<file path="src/rtl/pipe_reg_chain_pkg.sv">
// pipe_pkg: shared stage state encoding and occupancy width helper
package pipe_pkg;
  typedef enum logic [1:0] {ST_EMPTY = 2'd0, ST_BUSY = 2'd1, ST_FULL = 2'd2} stage_state_t;
  function automatic int occ_w(input int depth);
    return $clog2(2 * depth + 1);
  endfunction
endpackage

</file>
<file path="src/rtl/pipe_skid_stage.sv">
// pipe_skid_stage: one skid-buffer stage with ready derived from state only, plus flush
module pipe_skid_stage
  import pipe_pkg::*;
#(
  parameter int WIDTH = 32,
  parameter logic [WIDTH-1:0] RESET_VAL = '0
) (
  input  logic             clk,
  input  logic             reset,
  input  logic             flush,
  input  logic             in_valid,
  output logic             in_ready,
  input  logic [WIDTH-1:0] in_data,
  output logic             out_valid,
  input  logic             out_ready,
  output logic [WIDTH-1:0] out_data
);
  stage_state_t state, state_nx;
  logic [WIDTH-1:0] main, skid;
  logic accept, pop, load_main, load_skid;
  assign in_ready  = state != ST_FULL;
  assign out_valid = state != ST_EMPTY;
  assign out_data  = main;
  assign accept    = in_valid & in_ready;
  assign pop       = out_valid & out_ready;
  always_comb begin
    state_nx  = state;
    load_main = 1'b0;
    load_skid = 1'b0;
    case (state)
      ST_EMPTY: begin
        load_main = accept;
        state_nx  = accept ? ST_BUSY : ST_EMPTY;
      end
      ST_BUSY: begin
        load_main = accept & pop;
        load_skid = accept & ~pop;
        state_nx  = (accept & ~pop) ? ST_FULL : (~accept & pop) ? ST_EMPTY : ST_BUSY;
      end
      ST_FULL: begin
        load_main = pop;
        state_nx  = pop ? ST_BUSY : ST_FULL;
      end
      default: state_nx = ST_EMPTY;
    endcase
    // flush empties the stage but leaves the data registers untouched
    if (flush) begin
      state_nx  = ST_EMPTY;
      load_main = 1'b0;
      load_skid = 1'b0;
    end
  end
  always_ff @(posedge clk or posedge reset) begin
    if (reset) begin
      state <= ST_EMPTY;
      main  <= RESET_VAL;
      skid  <= RESET_VAL;
    end else begin
      state <= state_nx;
      if (load_main) main <= (state == ST_FULL) ? skid : in_data;
      if (load_skid) skid <= in_data;
    end
  end
endmodule

</file>
<file path="src/rtl/pipe_reg_chain.sv">
// pipe_reg_chain: DEPTH cascaded skid stages under valid/ready with flush and occupancy count
module pipe_reg_chain
  import pipe_pkg::*;
#(
  parameter int WIDTH = 32,
  parameter int DEPTH = 2,
  parameter logic [WIDTH-1:0] RESET_VAL = '0
) (
  input  logic                           clk,
  input  logic                           reset,
  input  logic                           flush,
  input  logic                           in_valid,
  output logic                           in_ready,
  input  logic [WIDTH-1:0]               in_data,
  output logic                           out_valid,
  input  logic                           out_ready,
  output logic [WIDTH-1:0]               out_data,
  output logic [$clog2(2*DEPTH+1)-1:0]   occupancy
);
  localparam int OW = occ_w(DEPTH);
  logic [DEPTH:0] v, r;
  logic [WIDTH-1:0] d [DEPTH+1];
  assign v[0]      = in_valid;
  assign d[0]      = in_data;
  assign in_ready  = r[0];
  assign out_valid = v[DEPTH];
  assign out_data  = d[DEPTH];
  assign r[DEPTH]  = out_ready;
  for (genvar k = 0; k < DEPTH; k++) begin : g_stage
    pipe_skid_stage #(.WIDTH(WIDTH), .RESET_VAL(RESET_VAL)) u_stage (
      .clk       (clk),
      .reset     (reset),
      .flush     (flush),
      .in_valid  (v[k]),
      .in_ready  (r[k]),
      .in_data   (d[k]),
      .out_valid (v[k+1]),
      .out_ready (r[k+1]),
      .out_data  (d[k+1])
    );
  end
  always_ff @(posedge clk or posedge reset) begin
    if (reset) occupancy <= '0;
    else if (flush) occupancy <= '0;
    else occupancy <= occupancy + OW'(in_valid & in_ready) - OW'(out_valid & out_ready);
  end
  a_occ_max: assert property (@(posedge clk) disable iff (reset) occupancy <= OW'(2 * DEPTH));
  a_valid_occ: assert property (@(posedge clk) disable iff (reset) out_valid |-> occupancy != '0);
endmodule

</file>
<file path="config.mk">
export PLATFORM = ihp-sg13g2
export DESIGN_NAME = pipe_reg_chain
export DESIGN_NICKNAME = d
export VERILOG_FILES = /design/src/rtl/pipe_reg_chain_pkg.sv /design/src/rtl/pipe_skid_stage.sv /design/src/rtl/pipe_reg_chain.sv
export SDC_FILE = /design/constraint.sdc
export NUM_CORES = 1
export LEC_CHECK = 0
export BUFFER_PORTS_ARGS = -buffer_cell sg13g2_buf_2
export CAP_MARGIN = 20
export CORE_ASPECT_RATIO = 0.5
export CORE_MARGIN = 24
export CORE_UTILIZATION = 51
export DETAILED_ROUTE_END_ITERATION = 10
export PLACE_DENSITY = 0.83
export RECOVER_POWER = 25
export SLEW_MARGIN = 10
export SYNTH_ARGS = -nofsm -noshare
export SYNTH_HDL_FRONTEND = slang
export SYNTH_SLANG_ARGS = --single-unit
</file>
<file path="constraint.sdc">
create_clock -name clk -period 7.79 [get_ports clk]
set_input_delay 0.3895 -clock clk [delete_from_list [all_inputs] [get_ports clk]]
set_output_delay 0.3895 -clock clk [all_outputs]
set_load 0.01 [all_outputs]
</file>
After elaboration in Yosys (flattened, before gate mapping)
Index checks and enable logic that the tools add are counted.
Word-level totals
  logic and storage cells: 56
  bits of input ports: 37
  output and inout port bits: 37
  flip-flop bits (word level): 135
Cells by class
  muxes and demuxes: 23
  add/subtract/negate cells: 2
  bitwise gates (word level): 14
  reductions and logical operators: 4
  equal/unequal tests: 6
Operator list (number)
  32-bit 2-to-1 mux: 2
  2-bit 2-to-1 mux: 6
  2-bit one-hot mux with 3 select lines: 2
  1-bit bitwise AND: 11
  1-bit 2-to-1 mux: 10
  1-bit one-hot mux with 3 select lines: 2
  2-bit by 1-bit equality test with 1-bit output, second input constant: 2
  2-bit equality test, second input constant: 2
  2-bit logical NOT: 2
  2-bit inequality test, second input constant: 2
  2-bit nonzero test: 2
  3-bit by 1-bit adder with 3-bit output: 1
  3-bit 2-to-1 mux: 1
  1-bit NOT: 3
  3-bit by 1-bit subtractor with 3-bit output: 1

Longest topological paths before layout
Gate-level depths: netlist (run 1).
  depth after elaboration: 8
  depth in mapped cells: 8
  depth with buffers taken out: 5

Hierarchy
A second synthesis (run 1) with hierarchy kept.
Unflattened totals
  cells, all modules: 400
  area, all modules: 10980.7 um^2
Modules (own cells, without submodules)
  pipe_skid_stage: area each 5321.6 um^2, instances 2, cells each 190, seq. area each 3233.3 um^2
  pipe_reg_chain: area each 337.5 um^2, instances 1, cells each 20, seq. area each 147.0 um^2

Least setup slack after synthesis (run 1)
Ideal clock, no wire load.
  path kind: input -> register
  start point: input port in_valid
  end point: register g_stage[0].u_stage.main[0]
  required time: 7.668 ns
  stages: 6
  path buffers: 2
  setup time: 0.122 ns
  data arrival time: 1.087 ns
  setup slack: 6.581 ns
  cell sequence: buf_8 -> nor2b_2 -> o21ai_1 -> a21oi_2 -> buf_8 -> mux2_1
On the way
  cells in the longest elaborated chain, start to end: 4
RTL lines
  start: declaration: RTL line pipe_reg_chain.sv:12  | input logic in_valid,
  1-bit bitwise AND *: RTL line pipe_skid_stage.sv:24  | assign accept = in_valid & in_ready;
  1-bit bitwise AND: RTL line pipe_skid_stage.sv:36  | load_main = accept & pop;
  1-bit one-hot mux with 3 select lines *: RTL line pipe_skid_stage.sv:30  | case (state)
  1-bit 2-to-1 mux *: RTL line pipe_skid_stage.sv:47  | if (flush) begin
  end signal: assignment: RTL line pipe_skid_stage.sv:60  | if (load_main) main <= (state == ST_FULL) ? skid : in_data;
  end: declaration: RTL line pipe_skid_stage.sv:19  | logic [WIDTH-1:0] main, skid;
Every way passes the cells marked *; elsewhere a longest branch is shown, timed or not.
A chain may end at the register's enable or synchronous reset.

Worst setup path in the final report (run 1)
  start point: register g_stage[1].u_stage.state[1]
  end point: register g_stage[0].u_stage.skid[30]
On the way
  cells in the longest elaborated chain, start to end: 6
RTL lines
  start: declaration: RTL line pipe_skid_stage.sv:18  | stage_state_t state, state_nx;
  start signal: assignment: RTL line pipe_skid_stage.sv:59  | state <= state_nx;
  2-bit inequality test: RTL line pipe_skid_stage.sv:21  | assign in_ready = state != ST_FULL;
  1-bit bitwise AND: RTL line pipe_skid_stage.sv:25  | assign pop = out_valid & out_ready;
  1-bit NOT: RTL line pipe_skid_stage.sv:37  | load_skid = accept & ~pop;
  1-bit bitwise AND: RTL line pipe_skid_stage.sv:37
  1-bit 2-to-1 mux: RTL line pipe_skid_stage.sv:30
  1-bit 2-to-1 mux: RTL line pipe_skid_stage.sv:47
  end signal: assignment: RTL line pipe_skid_stage.sv:61  | if (load_skid) skid <= in_data;
  end: declaration: RTL line pipe_skid_stage.sv:19
Every way passes these cells.

==> results of run 1 <==
==> metrics by stage <==
stage               instance area [sq um]  util (%)  setup WS (ns)
CTS                                 13200      61.5           6.00
global placement                    11700      54.3           5.99
global route                        13200      61.4           5.88
floorplan                           11300         -           4.89
detailed placement                  11700      54.3           5.96
finish                              13200      61.4           6.04
==> report_power, final <==
group | total (W) | switching, W | internal, W
Sequential | 0.00119 | 0.0000554 | 0.00113
Clock | 0.000863 | 0.000252 | 0.000610
Combinational | 0.000206 | 0.0000786 | 0.000128
Total | 0.00226 | 0.000386 | 0.00187
==> cell usage after synthesis <==
cell	count
mux2_1	196
dfrbpq_1	135
buf_1	36
buf_8	15
nor2_1	6
a21oi_1	5
nand2_1	4
buf_2	3
inv_1	3
nor2b_1	3
nor2b_2	3
o21ai_1	3
a21oi_2	2
a22oi_1	2
nand2b_2	2
nor2_2	2
nor3_1	2
a21o_1	1
and3_1	1
and4_1	1
buf_16	1
inv_4	1
nand2b_1	1
nand3_1	1
nor3_2	1
or2_1	1
or3_1	1
xnor2_1	1
xor2_1	1
==> layout by cell type, fill, tap and decap left out <==
cell type / n
nand3_1: 1
inv_1: 10
a21o_1: 1
dfrbpq_1: 135
buf_2: 66
nor3_2: 1
nand2_1: 4
inv_4: 1
buf_8: 33
buf_1: 57
a21oi_1: 5
buf_16: 16
mux2_1: 196
o21ai_1: 3
or2_1: 1
nor2_2: 1
nor2b_1: 3
a21oi_2: 2
a22oi_1: 2
nor2_1: 7
xnor2_1: 1
and4_1: 1
nand2b_1: 2
xor2_1: 1
nor3_1: 2
or3_1: 1
and3_1: 1
nor2b_2: 3
nand2b_2: 1
==> layer usage <==
layer	global-route usage [%]	part of all wire [%]	vias to the layer above	routed length, um
Metal1	-	-	1862	-
Metal2	15.9	58	1601	10500
Metal3	9.51	41	20	7350
Metal4	0.0546	0.74	0	134
Metal5	0	0	-	0
==> logic make-up (layout without fill, tap and decap cells) <==
kind of cell,after synthesis,in the layout,share of synthesized area (%)
AO/OA/AOI/OAI,13,13,1.20
flip-flops,135,135,58.3
XOR/XNOR,2,2,0.256
AND/OR/NAND/NOR,29,29,2.56
multiplexers,196,196,31.4
buffers and inverters,59,183,6.30
==> worst paths after layout <==
kind | start | to | slack (ns) | depth (start not counted)
worst max-delay path | g_stage[1].u_stage.state[1] | g_stage[0].u_stage.skid[30] | 6.04 | 7
max in group asynchronous | reset | g_stage[1].u_stage.skid[22] | 6.32 | 7
min in group asynchronous | reset | g_stage[1].u_stage.out_data[4] | 0.32 | 2
worst max register to register | g_stage[1].u_stage.state[1] | g_stage[0].u_stage.skid[30] | 6.04 | 7
worst min-delay path | out_ready | g_stage[1].u_stage.state[1] | 0.21 | 2
worst min register to register | g_stage[1].u_stage.out_data[25] | g_stage[1].u_stage.out_data[25] | 0.31 | 1
==> final cells by class <==
type	instances	area share (%)
clock buffer	49	11.4
sequential	135	50.1
clock inverter	7	0.289
inverter	4	0.206
multi-input combinational	240	30.3
timing repair buffer	123	7.67
==> state kept, by name, indices dropped and copies added, names as in the netlist <==
signal / count
g_stage.u_stage.state: 4
g_stage.u_stage.skid: 64
g_stage.u_stage.out_data: 64
occupancy: 3
==> critical path, cell delays in order (launching register included) <==
cell	delay [ns]
dfrbpq_1	0.21
nand2b_1	0.11
buf_1	0.19
nor2_2	0.09
and3_1	0.27
buf_1	0.27
buf_1	0.29
mux2_1	0.22
==> metrics.cfg, run 1 <==
[run_status]
outcome=finished with violations
violations=fanout limit

[cts]
postCtsHoldBufs=0
cts.sinks=135
h-tree-depth=5
clk_latency_ns=0.37
root_buffer=buf_8
cts_tree=done
postCtsSetupBuffers=0
clockBufferDepth=3
numCtsBuffers=49
cts_resized=0
clk_pin_slew_ns=0.02

[finish]
insertedDiodeCount=0
nNetsFinal=590
stdcell_count=558
multi_input_area_sq_um=4000
num-fill-cells=974
layout-drive-gt1-share_pct=22.2
seqCellArea_sq_um=6610
area.growth.synth_to_final_pct=16.4

[power_and_ir_drop]
leakage_nw=638
powerDensity_nw_per_um2=171
power.total_w=0.00226
vdd_drop_max_uv=1180

[synth]
synth_cell_types=29
ys_ff_latch=135
syn_inst=434
yosys_warnings=1
synth.top_cell.area_share_pct=58.3
synthesis.nets=471
postSynthAreaPerCell_sq_um=26.1
yosysTopAreaCell=dfrbpq_1
yosysSeqAreaShare_pct=58.3
synth.cell_area_sq_um=11300
synth.top_cells.by_area=dfrbpq_1 (58%), mux2_1 (31%), buf_8 (3.1%)

[timing]
finalSetupViolations=0
drv_slew=0
rsz0062_at_grt=no
period_minus_slack_ns=1.75
slew_headroom_pct=83.9
post-route-period-util_pct=22.5
drv_fanout=1
whs_ns=0.210
fin_skew_ns=0.0137
fin_setup_tns_ns=0
max_freq_ghz=0.571
worst_pin_slew_ns=0.403
hold_viol=0

[placed_design]
port_buffers=73
gp_congestion=0.459
dpl.hpwl_mm=12.8
dp_cells=502

[hold_path]
hp-class=in2reg

[global_route]
grt_pass1_wl_mm=28.4
track_usage_pct=6.21
gr-total-overflow=0
grt_max_degree=17
antenna_found_initial=0
grt_pass1_vias=3919

[run]
maxCapViolations=0

[route]
drtIter0Drc=102
antenna_left=0
first_pass_iters=4
routed_wl_mm=18.0
vias=3483
wire_per_inst_um=32.3
vias_per_cell=6.24
drc_errors=0

[floorplanning]
ios=74
dieArea_sq_um=39700
tap_cells=0
core_sq_um=21500
start_util_pct=52.7
die_x_um=259
fp.dieH_um=153
row_count=27

[worst_setup_path]
worstPathRequired_ns=8.03
crit_path_end_kind=register
critPathMaxFanout=8
cp_data_arrival_time_ns=1.99
crit_type=reg2reg
start_kind=register

Power figures use the tool's default switching activity.
==> run 2, diff against run 1 <==
Settings changed: ABC_AREA from default to 1, PLACE_DENSITY 0.83 to 0.86.
Clock period 7.79 ns to 1.6 ns, I/O delays scaled along.
==> metrics.cfg, run 2 <==
[run_status]
outcome=finished with violations
violations=fanout limit

[floorplanning]
start_util_pct=52.9  ; +0.13 points
row_count=27  ; unchanged
fp.dieH_um=154  ; +0.17%
tap_cells=0  ; unchanged
ios=74  ; unchanged
dieArea_sq_um=39900  ; +0.36%
die_x_um=259  ; +0.20%
core_sq_um=21600  ; +0.23%

[synth]
synth.top_cell.area_share_pct=58.0  ; -0.28 points
synth.top_cells.by_area=dfrbpq_1 (58%), o21ai_1 (13%), nand2_1 (11%)
synthesis.nets=750  ; +59%
synth_commonest_cells=nand2_1 (167), o21ai_1 (163), dfrbpq_1 (135)
yosysTopAreaCell=dfrbpq_1
synthMostInstantiatedCell=nand2_1
synth_cell_types=22  ; -24%
ys_ff_latch=135  ; unchanged
synth_flop_cell=dfrbpq_1
synth.cell_area_sq_um=11400  ; +0.48%
yosysSeqAreaShare_pct=58.0  ; -0.28 points
yosys_warnings=1  ; unchanged
postSynthAreaPerCell_sq_um=16.0  ; -39%
syn_inst=713  ; +64%

[worst_setup_path]
worstPathRequired_ns=1.82  ; -6.21 ns
cp-endpoint=g_stage[1].u_stage.skid[10]
crit_cells=9  ; +2
crit_path_end_kind=register
critical_path.top_delay_family=buffers and inverters
reg2reg_slack_ns=0.06  ; -5.98 ns
crit_chain=nor2_2 > nor2b_1 > inv_1 > nand4_1 > buf_2 > buf_2 > buf_2 > nand2_1 > o21ai_1
startpoint=g_stage[1].u_stage.state[1]
cpMaxStageDelayCell=dfrbpq_1
start_kind=register
r2r_cells=9  ; +2
crit_type=reg2reg
path_buf_inv=4  ; +1
r2r_end=g_stage[1].u_stage.skid[10]
slowest_delay_ns=0.25  ; -0.04 ns
reg2reg_from=g_stage[1].u_stage.state[1]
critPathMostFrequentCell=buf_2
critPathMaxFanout=7  ; -1
cp_data_arrival_time_ns=1.76  ; -0.23 ns

[placed_design]
dpl-instance-area_sq_um=11900  ; +2.0%
port_buffers=73  ; unchanged
gp_congestion=0.479  ; +4.3%
dpl.hpwl_mm=15.9  ; +24%

[route]
metal3WireLength_mm=12.0  ; +64%
dr_wl_metal4_mm=3.16  ; +2300%
drtIter0Drc=714  ; +600%
drc_errors=0  ; unchanged
wire_per_inst_um=32.6  ; +0.77%
first_pass_iters=5  ; +1
vias=6185  ; +78%
routed_wl_mm=29.0  ; +61%
vias_per_cell=6.93  ; +11%
antenna_left=0  ; unchanged
metal2_length_mm=13.8  ; +31%

[global_route]
globalRoutemetal2Util_pct=24.2  ; +8.3 points
grt.busiest_layer=Metal2
antenna_found_initial=0  ; unchanged
metal4_usage_pct=1.43  ; +1.4 points
grt.metal3_usage_pct=13.8  ; +4.3 points
gr-total-overflow=0  ; unchanged
track_usage_pct=9.51  ; +3.3 points
grt_max_degree=17  ; unchanged
grt_pass1_wl_mm=43.5  ; +53%
grt_pass1_vias=5921  ; +51%

[cts]
root_buffer=buf_8
postCtsSetupBuffers=0  ; unchanged
numCtsBuffers=49  ; unchanged
clk_pin_slew_ns=0.03  ; about the same
cts.sinks=135  ; unchanged
clockBufferDepth=3  ; unchanged
h-tree-depth=5  ; unchanged
cts_tree=done
clk_latency_ns=0.37  ; about the same

[timing]
drv_fanout=1  ; unchanged
drv_slew=0  ; unchanged
fin_setup_tns_ns=0  ; unchanged
finalSetupViolations=0  ; unchanged
worst_pin_slew_ns=0.264  ; -0.139 ns
post-route-period-util_pct=96.4  ; +74 points
slew_headroom_pct=89.5  ; +5.5 points
period_minus_slack_ns=1.54  ; -0.208 ns
fin_skew_ns=0.00934  ; -0.00432 ns
max_freq_ghz=0.648  ; +13%
hold_viol=0  ; unchanged
rsz0062_at_grt=no

[finish]
num-fill-cells=879  ; -9.8%
area.growth.synth_to_final_pct=23.2
layout_common_cells=nand2_1 (167), o21ai_1 (163), dfrbpq_1 (135)
nNetsFinal=924  ; +57%
layout-drive-gt1-share_pct=15.7  ; -6.5 points
insertedDiodeCount=0  ; unchanged
mostFrequentLayoutCell=nand2_1
fin_area_sq_um=14000  ; +6.4%

[power_and_ir_drop]
vdd_drop_max_uv=9290  ; +690%
powerDensity_nw_per_um2=762  ; +350%
leakage_nw=610  ; -4.4%

[run]
maxCapViolations=0  ; unchanged

[hold_path]
hp-class=in2async

-- run 2: cell count changes in the layout (fill, tap and decap cells not counted), moves of 3 or more --
cell	delta
nand4_1	+3
nor2b_2	-3
dlygate4sd3_1	+36
nor2_2	+3
mux2_1	-196
nor2_1	+28
inv_1	+71
nand2_1	+163
buf_1	+25
a21oi_1	+32
inv_2	+3
buf_2	+13
o21ai_1	+160
-- run 2: cell families after synthesis --
family	after synthesis	synth area share, %
AND/OR/NAND/NOR	222	14.7
AO/OA/AOI/OAI	201	16.1
flip-flops	135	58.0
buffers and inverters	153	11.0
XOR/XNOR	2	0.255
-- run 2: tightest hold or removal path: cells and delay by family --
| kind | cells | cell delay, ns |
|---|---|---|
| buf+inv | 3 | 0.40 |
-- run 2: per-layer routing --
layer / part of all wire [%] / vias up
Metal2: 47 / 2936
Metal3: 41 / 517
Metal4: 11 / 20
Metal1: - / 2712
Metal5: 0.29 / -
-- run 2: final cells by class --
class	instances	area [sq um]	area share (%)
multi-input combinational	425	3530	25.1
clock buffer	49	1500	10.7
clock inverter	7	38.1	0.271
inverter	77	425	3.02
timing repair buffer	199	1930	13.7
sequential	135	6610	47.1
-- run 2: worst min path at each step --
stage,from,end,slack [ns],depth (start not counted)
after global placement,out_ready,g_stage[1].u_stage.state[1],0.23,2
final,reset,g_stage[0].u_stage.skid[24],0.24,3
after detailed placement,out_ready,g_stage[1].u_stage.state[1],0.24,2
after floorplan,out_ready,g_stage[1].u_stage.state[1],0.14,1
after global routing,flush,occupancy[0],0.24,3
after CTS,reset,g_stage[0].u_stage.skid[22],0.15,3
-- run 2: report_power, final --
| group | switching [W] | internal (W) | total, W |
|---|---|---|---|
| sequential | 0.000222 | 0.00523 | 0.00545 |
| combinational | 0.000568 | 0.000374 | 0.000942 |
| clock | 0.00133 | 0.00297 | 0.00430 |
-- run 2: what timing repair did --
item	CTS	global route
hold buffers	36	0
gates resized for setup	0	1
hold endpoints to repair	39	0
setup endpoints to repair	0	2
-- run 2: stage by stage --
| step | hold slack (ns) | power [W] | setup WS, ns | util [%] | cells |
|---|---|---|---|---|---|
| 2_1_floorplan | 0.138 | 0.00594 | 0.133 | - | 713 |
| 3_3_place_gp | 0.230 | 0.00620 | 0.345 | 55.2 | 800 |
| 3_5_place_dp | 0.238 | 0.00625 | 0.251 | 55.2 | 800 |
| 4_1_cts | 0.146 | 0.0106 | 0.205 | 65.1 | 892 |
| 5_1_grt | 0.243 | 0.0110 | 0.0349 | 65.1 | 892 |
| 6_report | 0.242 | 0.0107 | 0.0575 | 65.1 | 892 |
==> run 3, diff against run 2 <==
==> constraint.sdc (replaced) <==
create_clock -name clk -period 1.6 [get_ports clk]
set_input_delay 0.16 -clock clk [delete_from_list [all_inputs] [get_ports clk]]
set_output_delay 0.16 -clock clk [all_outputs]
set_load 0.01 [all_outputs]
==> metrics.cfg, run 3 (synthesis gave the netlist of run 2 again) <==
[timing]
fin_setup_tns_ns=0  ; unchanged
post-route-period-util_pct=91.5  ; -4.9 points
period_minus_slack_ns=1.46  ; -0.0789 ns
fin_ws_ns=0.136  ; +0.0789 ns
finalSetupViolations=0  ; unchanged
hold_viol=0  ; unchanged
rsz0062_at_grt=no
drv_slew=0  ; unchanged
worst_pin_slew_ns=0.245  ; -0.0194 ns
fin_skew_ns=0.00610  ; -0.00324 ns
max_freq_ghz=0.683  ; +5.4%
slew_headroom_pct=90.2  ; +0.77 points
drv_fanout=1  ; unchanged

[power_and_ir_drop]
vdd_drop_max_uv=8860  ; -4.6%
leakage_nw=619  ; +1.5%
powerDensity_nw_per_um2=764  ; +0.31%

[worst_setup_path]
cp_data_arrival_time_ns=1.69  ; -0.07 ns
critical_path.top_delay_family=simple AND/OR/NAND/NOR gates
crit_chain=nor2_2 > inv_1 > o21ai_1 > nand2_1 > buf_2 > buf_1 > nand2_1 > o21ai_1
cpMaxStageDelayCell=nand2_1
critPathMaxFanout=8  ; +1
crit_path_end_kind=register
slowest_delay_ns=0.26  ; about the same
start_kind=register
crit_type=reg2reg
path_buf_inv=3  ; -1
worstPathRequired_ns=1.83  ; about the same

[finish]
area.growth.synth_to_final_pct=21.3
mostFrequentLayoutCell=nand2_1
nNetsFinal=913  ; -1.2%
layout_common_cells=nand2_1 (167), o21ai_1 (163), dfrbpq_1 (135)
fin_area_sq_um=13800  ; -1.6%
final_core_util_pct=64.1  ; -1.0 points
insertedDiodeCount=0  ; unchanged
stdcell_count=881  ; -1.2%
layout-drive-gt1-share_pct=15.4  ; -0.26 points

[placed_design]
gp_congestion=0.476  ; -0.54%
dp_slack_ns=0.283  ; +0.0318 ns
port_buffers=73  ; unchanged
dp_cells=803  ; +0.38%
dpl-instance-area_sq_um=11900  ; +0.11%
dpl.hpwl_mm=16.0  ; +0.82%

[route]
first_pass_iters=4  ; -1
vias_per_cell=6.39  ; -7.8%
drc_errors=0  ; unchanged
metal2_length_mm=13.0  ; -5.8%
vias=5633  ; -8.9%
dr_wl_metal4_mm=1.58  ; -50%
metal3WireLength_mm=10.8  ; -10%
routed_wl_mm=25.3  ; -13%
antenna_left=0  ; unchanged
wire_per_inst_um=28.8  ; -12%
drtIter0Drc=532  ; -25%

[run_status]
violations=fanout limit
outcome=finished with violations

[cts]
clockBufferDepth=3  ; unchanged
clk_latency_ns=0.37  ; about the same
postCtsSetupBuffers=0  ; unchanged
cts_tree=done
cts.sinks=135  ; unchanged
cts_resized=0  ; unchanged
h-tree-depth=5  ; unchanged
postCtsHoldBufs=20  ; -44%
numCtsBuffers=49  ; unchanged
clk_pin_slew_ns=0.03  ; about the same
root_buffer=buf_8

[floorplanning]
start_util_pct=52.9  ; unchanged
core_sq_um=21600  ; unchanged
fp.dieH_um=154  ; unchanged
ios=74  ; unchanged
tap_cells=0  ; unchanged
die_x_um=259  ; unchanged
dieArea_sq_um=39900  ; unchanged
row_count=27  ; unchanged

[hold_path]
hp-class=in2reg

[global_route]
antenna_found_initial=0  ; unchanged
track_usage_pct=8.42  ; -1.1 points
grt_max_degree=17  ; unchanged
grt_pass1_wl_mm=39.3  ; -9.6%
grt_pass1_vias=5668  ; -4.3%
gr-total-overflow=0  ; unchanged

[run]
maxCapViolations=0  ; unchanged

-- run 3: metrics by stage --
step	hold WS [ns]	power [W]
after detailed placement	0.281	0.00625
after global placement	0.278	0.00620
after global routing	-0.00166	0.0109
after CTS	0.000151	0.0105
final	0.0135	0.0106
after floorplan	0.218	0.00594
-- run 3: power by group --
part / internal (W) / switching, W
Combinational: 0.000356 / 0.000526
Sequential: 0.00523 / 0.000202
Clock: 0.00297 / 0.00127
Total: 0.00856 / 0.00200
-- run 3: layer usage --
layer	share of wire (%)	track usage, %	vias to the layer above
Metal5	0.043	0	-
Metal2	51	21.6	2675
Metal3	42	12.6	259
Metal4	6.2	0.545	2
Metal1	-	-	2697
-- run 3: worst paths after layout --
kind	startpoint	to	slack, ns	cells past startpoint
min in group asynchronous	reset	g_stage[0].u_stage.out_data[20]	0.19	2
min	in_data[6]	g_stage[0].u_stage.skid[6]	0.01	3
min reg2reg	g_stage[1].u_stage.out_data[2]	g_stage[1].u_stage.out_data[2]	0.28	2
max reg2reg	g_stage[0].u_stage.state[0]	g_stage[0].u_stage.out_data[0]	0.14	8
max in group asynchronous	reset	g_stage[0].u_stage.out_data[3]	0.85	4
max	g_stage[0].u_stage.state[0]	g_stage[0].u_stage.out_data[0]	0.14	8
-- run 3: tightest hold or removal path, cell delays in order --
cell     delay [ns]
buf_2          0.06
inv_1          0.06
o21ai_1        0.06
-- run 3: layout make-up --
type | instances | area, sq um
fillers | 903 | 7740
flip-flops and latches | 135 | 6610
repair buffers | 188 | 1710
clock buffers | 49 | 1500
inverters | 77 | 425
clock inverters | 7 | 38.1
multi-input cells | 425 | 3530
